<file path="config.mk">
export PLATFORM = asap7
export DESIGN_NAME = dmem_arbiter
export DESIGN_NICKNAME = d
export VERILOG_FILES = /design/src/rtl/dmem_pkg.sv /design/src/rtl/rr_arbiter2.sv /design/src/rtl/dmem_arbiter.sv
export SDC_FILE = /design/constraint.sdc
export NUM_CORES = 1
export LEC_CHECK = 0
export BUFFER_PORTS_ARGS = -buffer_cell BUFx2_ASAP7_75t_R
export CORE_AREA = 3 3 22.5 22.7
export CORNER = BC
export CTS_CLUSTER_DIAMETER = 40
export DETAILED_ROUTE_END_ITERATION = 6
export DIE_AREA = 0 0 25.5 25.7
export GPL_ROUTABILITY_DRIVEN = 0
export GPL_TIMING_DRIVEN = 0
export MAX_ROUTING_LAYER = M5
export PLACE_DENSITY_LB_ADDON = 0.05
export SLEW_MARGIN = 20
export SYNTH_ARGS = -nofsm -noshare
export SYNTH_HDL_FRONTEND = slang
export SYNTH_HIERARCHICAL = 1
export SYNTH_MINIMUM_KEEP_SIZE = 0
export SYNTH_SLANG_ARGS = --single-unit
</file>
<file path="constraint.sdc">
# times in ps, capacitances in fF
create_clock -name clk -period 371 [get_ports clk]
set_clock_uncertainty 15 [all_clocks]
set_input_delay 55.65 -clock clk [delete_from_list [all_inputs] [get_ports clk]]
set_output_delay 55.65 -clock clk [all_outputs]
set_load 1 [all_outputs]
</file>
<file path="src/rtl/dmem_pkg.sv">
// rtl/dmem_pkg.sv - shared constants for the data-memory arbiter
package dmem_pkg;
    localparam int XLEN      = 64;
    localparam int MEM_WORDS = 256;

    localparam logic [0:0] IDLE   = 1'b0;
    localparam logic [0:0] ACCESS = 1'b1;

    localparam logic PORT0 = 1'b0;
    localparam logic PORT1 = 1'b1;
endpackage

</file>
<file path="src/rtl/rr_arbiter2.sv">
// rtl/rr_arbiter2.sv - two-way round-robin pick with its priority pointer
module rr_arbiter2 (
    input  logic       clk,
    input  logic       rst,
    input  logic [1:0] req_i,
    input  logic       update_i,
    input  logic       owner_i,
    output logic       winner_o
);
    import dmem_pkg::*;

    logic rr_ptr_q, rr_ptr_d;

    // After each completed access the other port gets priority.
    always_comb begin
        rr_ptr_d = rr_ptr_q;
        if (update_i) begin
            rr_ptr_d = ~owner_i;
        end
    end

    always_ff @(posedge clk) begin
        if (rst) begin
            rr_ptr_q <= PORT0;
        end else begin
            rr_ptr_q <= rr_ptr_d;
        end
    end

    always_comb begin
        winner_o = rr_ptr_q;
        case (req_i)
            2'b01:   winner_o = PORT0;
            2'b10:   winner_o = PORT1;
            default: winner_o = rr_ptr_q;
        endcase
    end
endmodule

</file>
<file path="src/rtl/dmem_arbiter.sv">
// rtl/dmem_arbiter.sv - two-port request/grant sequencer for the 64-bit data memory
module dmem_arbiter #(
    parameter int XLEN      = dmem_pkg::XLEN,
    parameter int MEM_WORDS = dmem_pkg::MEM_WORDS
) (
    input  logic            clk,
    input  logic            rst,
    input  logic            p0_req,
    input  logic            p0_we,
    input  logic [XLEN-1:0] p0_addr,
    input  logic [XLEN-1:0] p0_wdata,
    output logic            p0_gnt,
    output logic            p0_done,
    output logic            p0_err,
    output logic [XLEN-1:0] p0_rdata,
    input  logic            p1_req,
    input  logic            p1_we,
    input  logic [XLEN-1:0] p1_addr,
    input  logic [XLEN-1:0] p1_wdata,
    output logic            p1_gnt,
    output logic            p1_done,
    output logic            p1_err,
    output logic [XLEN-1:0] p1_rdata,
    output logic            mem_read,
    output logic            mem_write,
    output logic [XLEN-1:0] mem_addr,
    output logic [XLEN-1:0] mem_wdata,
    input  logic [XLEN-1:0] mem_rdata
);
    import dmem_pkg::*;

    localparam logic [XLEN-1:0] ADDR_LIMIT = XLEN'(MEM_WORDS * 8);

    logic [0:0]      state_q, state_d;
    logic [1:0]      gnt_q, gnt_d;
    logic [1:0]      done_q, done_d;
    logic [1:0]      err_q, err_d;
    logic [XLEN-1:0] rdata_q, rdata_d;
    logic [XLEN-1:0] addr_q, addr_d;
    logic [XLEN-1:0] wdata_q, wdata_d;
    logic            we_q, we_d;
    logic            owner_q, owner_d;
    logic            cmd_err_q, cmd_err_d;

    logic [1:0]      req;
    logic            winner;
    logic [XLEN-1:0] win_addr;

    assign req      = {p1_req, p0_req};
    assign win_addr = winner ? p1_addr : p0_addr;

    rr_arbiter2 u_rr (
        .clk      (clk),
        .rst      (rst),
        .req_i    (req),
        .update_i (state_q == ACCESS),
        .owner_i  (owner_q),
        .winner_o (winner)
    );

    always_comb begin
        state_d   = state_q;
        gnt_d     = 2'b00;
        done_d    = 2'b00;
        err_d     = 2'b00;
        rdata_d   = rdata_q;
        addr_d    = addr_q;
        wdata_d   = wdata_q;
        we_d      = we_q;
        owner_d   = owner_q;
        cmd_err_d = cmd_err_q;
        case (state_q)
            IDLE: begin
                if (|req) begin
                    state_d        = ACCESS;
                    owner_d        = winner;
                    we_d           = winner ? p1_we : p0_we;
                    addr_d         = win_addr;
                    wdata_d        = winner ? p1_wdata : p0_wdata;
                    cmd_err_d      = (win_addr >= ADDR_LIMIT) || (win_addr[2:0] != 3'b000);
                    gnt_d[winner]  = 1'b1;
                end
            end
            default: begin
                // Stores and blocked accesses leave zero in the shared read register.
                state_d         = IDLE;
                done_d[owner_q] = 1'b1;
                err_d[owner_q]  = cmd_err_q;
                rdata_d         = mem_read ? mem_rdata : '0;
            end
        endcase
    end

    always_ff @(posedge clk) begin
        if (rst) begin
            state_q   <= IDLE;
            gnt_q     <= 2'b00;
            done_q    <= 2'b00;
            err_q     <= 2'b00;
            rdata_q   <= '0;
            addr_q    <= '0;
            wdata_q   <= '0;
            we_q      <= 1'b0;
            owner_q   <= PORT0;
            cmd_err_q <= 1'b0;
        end else begin
            state_q   <= state_d;
            gnt_q     <= gnt_d;
            done_q    <= done_d;
            err_q     <= err_d;
            rdata_q   <= rdata_d;
            addr_q    <= addr_d;
            wdata_q   <= wdata_d;
            we_q      <= we_d;
            owner_q   <= owner_d;
            cmd_err_q <= cmd_err_d;
        end
    end

    // Memory strobes are decoded from live state so a store caught by reset still commits.
    assign mem_read  = (state_q == ACCESS) && !cmd_err_q && !we_q;
    assign mem_write = (state_q == ACCESS) && !cmd_err_q && we_q;
    assign mem_addr  = addr_q;
    assign mem_wdata = wdata_q;

    assign p0_gnt   = gnt_q[0];
    assign p1_gnt   = gnt_q[1];
    assign p0_done  = done_q[0];
    assign p1_done  = done_q[1];
    assign p0_err   = err_q[0];
    assign p1_err   = err_q[1];
    assign p0_rdata = rdata_q;
    assign p1_rdata = rdata_q;
endmodule

</file>
After elaboration in Yosys (flattened, before gate mapping)

Cells that the tools add are included.

Flip-flop bits (word level): 203
Bits in latches: 0
Bits in writable memories: 0
Bits in read-only memories: 0
Input port bits: 326
Logic and storage cells: 46
Memories kept: 0

Add/subtract/negate cells: 0
Multipliers: 0
Div/mod/pow operators: 0
$lt $le $gt $ge: 5
Equality and inequality tests: 2
Shift operators: 0
Multiplexer cells: 10
Bitwise logic cells: 4
Reduce and logical (&&, ||, !) cells: 14

Operators by type and width:

| kind                                                                          | number |
|---|---|
| 64-bit 2-to-1 mux                                                             | 3 |
| 64-bit by 12-bit >= comparator with 1-bit output (second input constant)      | 1 |
| 2-bit OR reduction                                                            | 3 |
| 1-bit logical AND                                                             | 5 |
| 1-bit by 2-bit less-than comparator with 1-bit output (second input constant) | 2 |
| 1-bit 2-to-1 mux                                                              | 4 |
| 1-bit NOT                                                                     | 3 |
| 3-bit nonzero test                                                            | 1 |
| 3-bit OR reduction                                                            | 1 |
| 2-bit AND                                                                     | 1 |
| 1-bit demux with 1-bit select                                                 | 2 |
| 2-bit by 1-bit equality test with 1-bit output (second input constant)        | 1 |
| 2-bit equality test (second input constant)                                   | 1 |
| 1-bit >= comparator (second input constant)                                   | 2 |
| 1-bit logical NOT                                                             | 2 |
| 1-bit case mux with 2 select lines                                            | 1 |
| 2-bit AND reduction                                                           | 1 |
| 1-bit logical OR                                                              | 1 |

Logic depth before layout (Yosys ltp)

Depth in word-level cells: 6
Gate-level depth with buffers: 8
Mapped depth without buffers: 7

Cells and area by module

Netlist, hierarchy kept.

Modules (own cells, without submodules):

| module       | times used | cells each | area each (sq um) | sequential area each (sq um) |
|---|---|---|---|---|
| dmem_arbiter | 1          | 1265       | 148.395           | 58.903 |
| rr_arbiter2  | 1          | 7          | 0.758             | 0.292 |

Worst setup path before layout

Ideal clock, no wire load.

Path type: in2reg
Start point: in p0_req
End point: reg cmd_err_q
Setup time: 10.1 ps
Arrival time: 207.3 ps
Required time: 345.9 ps
Setup slack: 138.6 ps
Stages: 8
Path buffers: 1
Path through: INVx1 MAJx2 BUFx6f OR5x1 OA21x2 AO21x1 OR5x1 OA211x2

Cells in the longest elaborated chain, start to end: 5
Elaborated cells on any way between the ends: 9

Ends and longest elaborated chain:

| item                                                                                   | line                | RTL |
|---|---|---|
| start, declared                                                                        | dmem_arbiter.sv:8   | `input logic p0_req,` |
| 2-bit equality test or 2-bit by 1-bit equality test with 1-bit output (tied branches)  | rr_arbiter2.sv:32   | `case (req_i)` |
| 1-bit case mux with 2 select lines *                                                   | rr_arbiter2.sv:32   |  |
| via winner                                                                             | dmem_arbiter.sv:46  | `logic winner;` |
| 64-bit 2-to-1 mux *                                                                    | dmem_arbiter.sv:50  | `assign win_addr = winner ? p1_addr : p0_addr;` |
| 64-bit by 12-bit >= comparator with 1-bit output or 3-bit nonzero test (tied branches) | dmem_arbiter.sv:80  | `cmd_err_d = (win_addr >= ADDR_LIMIT) \|\| (win_addr[2:0] != 3'b000);` |
| 1-bit logical OR *                                                                     | dmem_arbiter.sv:80  |  |
| end signal, assigned                                                                   | dmem_arbiter.sv:116 | `cmd_err_q <= cmd_err_d;` |
| end, declared                                                                          | dmem_arbiter.sv:43  | `logic cmd_err_q, cmd_err_d;` |

The timed path passes the listed nets; every way through them passes the cells marked *.
A chain may end at the register's enable or synchronous reset.

Final worst setup path

Start point: reg state_q
End point: out mem_read

Cells in the longest elaborated chain, start to end: 2

Ends and longest elaborated chain:

| item                            | line                | RTL |
|---|---|---|
| start, declared                 | dmem_arbiter.sv:34  | `logic [0:0] state_q, state_d;` |
| start signal, assigned          | dmem_arbiter.sv:107 | `state_q <= state_d;` |
| 1-bit logical AND (2 in series) | dmem_arbiter.sv:121 | `assign mem_read = (state_q == ACCESS) && !cmd_err_q && !we_q;` |
| end, declared                   | dmem_arbiter.sv:24  | `output logic mem_read,` |

No other way between the ends.

==> results.sh <==
export IMPL_outcome="finished, final reports clean"
export IMPL_layout_min_cycle_time_ps=276
export IMPL_reg2reg_from="u_rr/rr_ptr_q"
export IMPL_crit_fanout=10
export IMPL_dpl_cell_area_um2=196
export IMPL_hold_viol_final=0
export IMPL_cts_max_level=1
export IMPL_peakVddDrop_mv=3.27
export IMPL_antenna_left=0
export IMPL_maxClockFrequency_ghz=3.63
export IMPL_nFillCells=2241
export IMPL_cp_slowest_stage_delay_ps=53
export IMPL_design_area_um2=214
export IMPL_dr_wl_m4_um=1050
export IMPL_pwr_share_seq_pct=41.8
export IMPL_syn_area_um2=149
export IMPL_drc=0
export IMPL_core_rowCount=72
export IMPL_hp_class="in2reg"
export IMPL_route_m3_wl_um=2620
export IMPL_route_vias_total=14400
export IMPL_yosysUniqueCellTypes=21
export IMPL_fp_dieW_um=25.5
export IMPL_dpl_hpwl_um=5380
export IMPL_die_h_um=25.7
export IMPL_clock_power_share_pct=30.1
export IMPL_synth_seq_cells=203
export IMPL_critical_path_cell_chain="INVx2 > AND3x1 > BUFx2 > BUFx2"
export IMPL_pwr_density_cell_mw_per_mm2=10800
export IMPL_clock_sinks=203
export IMPL_viasPerCell=6.54
export IMPL_yosysTopAreaCell="DFFHQNx1"
export IMPL_cts_tree="built"
export IMPL_port_buffers=589
export IMPL_maxSlewHeadroom_pct=81.0
export IMPL_worstSetupPathType="reg2out"
export IMPL_syn_inst=1272
export IMPL_path_clk_slew_ps=12
export IMPL_area_growth_synth_to_final_pct=43.2
export IMPL_cp_buffers_inverters=3
export IMPL_pwr_share_comb_pct=28.1
export IMPL_p_sw_w=0.000634
export IMPL_nNetsFinal=2367
export IMPL_grt_max_degree=12
export IMPL_start_kind="flop"
export IMPL_p_sw_share_pct=27.4
export IMPL_avgRoutedWirePerCell_um=2.95
export IMPL_drive_gt1_share_pct=62.1
export IMPL_ys_seq_area_share_pct=39.7
export IMPL_max_slew_worst_pin_slew_ps=60.7
export IMPL_drt_total_wl_um=6490
export IMPL_synth_top_area_share_pct=39.7
export IMPL_first_iter_violations=289
export IMPL_hold_path_startpoint="p0_wdata[38]"
export IMPL_track_usage_pct=14.6
export IMPL_syn_avg_cell_area_um2=0.117
export IMPL_root_buffer="BUFx4"
export IMPL_hold_path_end="mem_wdata[38]"
export IMPL_grt_overflow=0
export IMPL_crit_slowest_cell="DFFHQNx1"
export IMPL_p_leak_nw=134
export IMPL_fp_coreArea_um2=378
export IMPL_worstPathRequired_ps=300
export IMPL_top_layer_used="M5"
export IMPL_firstDrtPassIters=4
export IMPL_holdWs_ps=3.21
export IMPL_rsz0062_at_grt="false"
export IMPL_cts_max_path_buffers=3
export IMPL_io_pins=590
export IMPL_endpoint_kind="output pin"
export IMPL_max_cap_violations=0
export IMPL_diodes=0
export IMPL_synth_nets=1598
export IMPL_cts_buffers=24
export IMPL_report_final_slew_viol_count=0
export IMPL_cp_common_cell="BUFx2"
export IMPL_initial_core_util_pct=39.5
export IMPL_synth_area_leaders="DFFHQNx1 (40%), AND2x2 (11%), OA211x2 (10%), NAND2x1 (7.7%), BUFx2 (7.6%)"
export IMPL_tns_ps=0
export IMPL_min_delay_path_depth=3
export IMPL_intPower_w=0.00168
export IMPL_cp_data_arrival_time_ps=205
export IMPL_rrSetupSlack_ps=139
export IMPL_setup_viol=0
export IMPL_final_util_pct=56.5
export IMPL_wl_m2_um=2250
export IMPL_dieArea_um2=655
export IMPL_insertion_delay_ps=71
export IMPL_grt_pass1_vias=13300
export IMPL_post_route_period_util_pct=74.3
export IMPL_r2r_end="mem_addr[58]"
export IMPL_crit_family="buffers and inverters"
export IMPL_grt_pass1_wl_um=8950
export IMPL_synth_warnings=33
export IMPL_reg2reg_depth=8
[cell usage in the layout (no fill, tap or decap)]
cell type / count
NAND2x1: 132
AO222x2: 1
INVx2: 1
OR2x2: 1
BUFx6f: 1
BUFx8: 22
OAI21x1: 1
AO22x1: 68
OA211x2: 133
INVx3: 1
BUFx4f: 7
MAJx2: 1
AND3x1: 4
AO21x1: 129
OR5x1: 25
BUFx2: 909
DFFHQNx1: 203
BUFx12: 2
BUFx4: 3
OR4x1: 5
OR3x1: 3
AND2x2: 193
INVx1: 210
OA21x2: 3
[cell type report]
class                   count  area, um^2  area share, %
multi-input cells         699        69.0           32.3
flip-flops and latches    203        59.2           27.7
clock buffers              43        6.05           2.83
plain buffers             158        11.6           5.45
well taps                 144        4.20           1.97
inverters                 212        9.32           4.36
repair buffers            743        54.2           25.4
[worst reg2reg max path: stages, from the launching register on]
cell and delay, ps:
DFFHQNx1 36, INVx1 9, MAJx2 25, INVx3 15, BUFx4f 24, BUFx2 30, BUFx2 31, AO21x1 20
OA211x2 20
[routing by layer]
metal / up-vias / track usage [%]
M5: 0 / 5.44
M3: 1116 / 20.0
M4: 336 / 7.81
M6: 0 / -
M2: 7320 / 22.3
M1: 5631 / -
M7: - / -
[state kept, by name, indices dropped and copies added (netlist names)]
signal	count
cmd_err_q	1
done_q	2
err_q	2
gnt_q	2
mem_addr	64
mem_wdata	64
owner_q	1
p0_rdata	64
state_q	1
u_rr/rr_ptr_q	1
we_q	1
[cell usage after synthesis]
master      n
OAI21x1     1
OA21x2      3
MAJx2       1
AO21x1    129
DFFHQNx1  203
OR5x1      25
AND3x1      4
INVx1     210
OR4x1       5
AO222x2     1
OR3x1       3
BUFx4f      1
AND2x2    193
INVx3       1
BUFx6f      1
BUFx2     156
INVx2       1
OA211x2   133
AO22x1     68
OR2x2       1
NAND2x1   132
[power groups by stage]
stage	Combinational, W	Clock (W)	Sequential, W
after global placement	0.000615	0	0.000989
after CTS	0.000652	0.000702	0.000966
after detailed placement	0.000617	0	0.000990
after global routing	0.000686	0.000730	0.000969
after floorplan	0.000377	0	0.000985
final	0.000651	0.000696	0.000966
[cell families (layout without fill, tap and decap cells)]
logic type	after synthesis	count (layout)	synth area share, %
buf+inv	370	1156	14.0
simple gates	363	363	21.8
compound gates	335	335	24.3
flops	203	203	39.7
fa+ha+maj	1	1	0.0880
[worst max path at each step]
stage | end | slack, ps | depth (start not counted) | start
finish | mem_read | 95 | 4 | state_q
global route | mem_read | 83 | 4 | state_q
CTS | mem_read | 91 | 4 | state_q
detailed placement | cmd_err_q | 99 | 9 | p0_req
global placement | cmd_err_q | 100 | 9 | p0_req
floorplan | cmd_err_q | 139 | 8 | p0_req
[per-stage QoR]
step,setup slack (ps),cells,power (W)
2_1_floorplan,139,1272,0.00136
3_3_place_gp,100,2005,0.00160
3_5_place_dp,99.2,2005,0.00161
4_1_cts,91.2,2181,0.00232
5_1_grt,83.3,2202,0.00238
6_report,95.5,2202,0.00231
[timing repair]
action / in CTS / in global routing
hold buffers: 133 / 21
gates resized for setup: 0 / 0
setup buffers: 0 / 0
hold endpoints to repair: 134 / 21
Note: power is estimated with default switching activity, not from simulation.
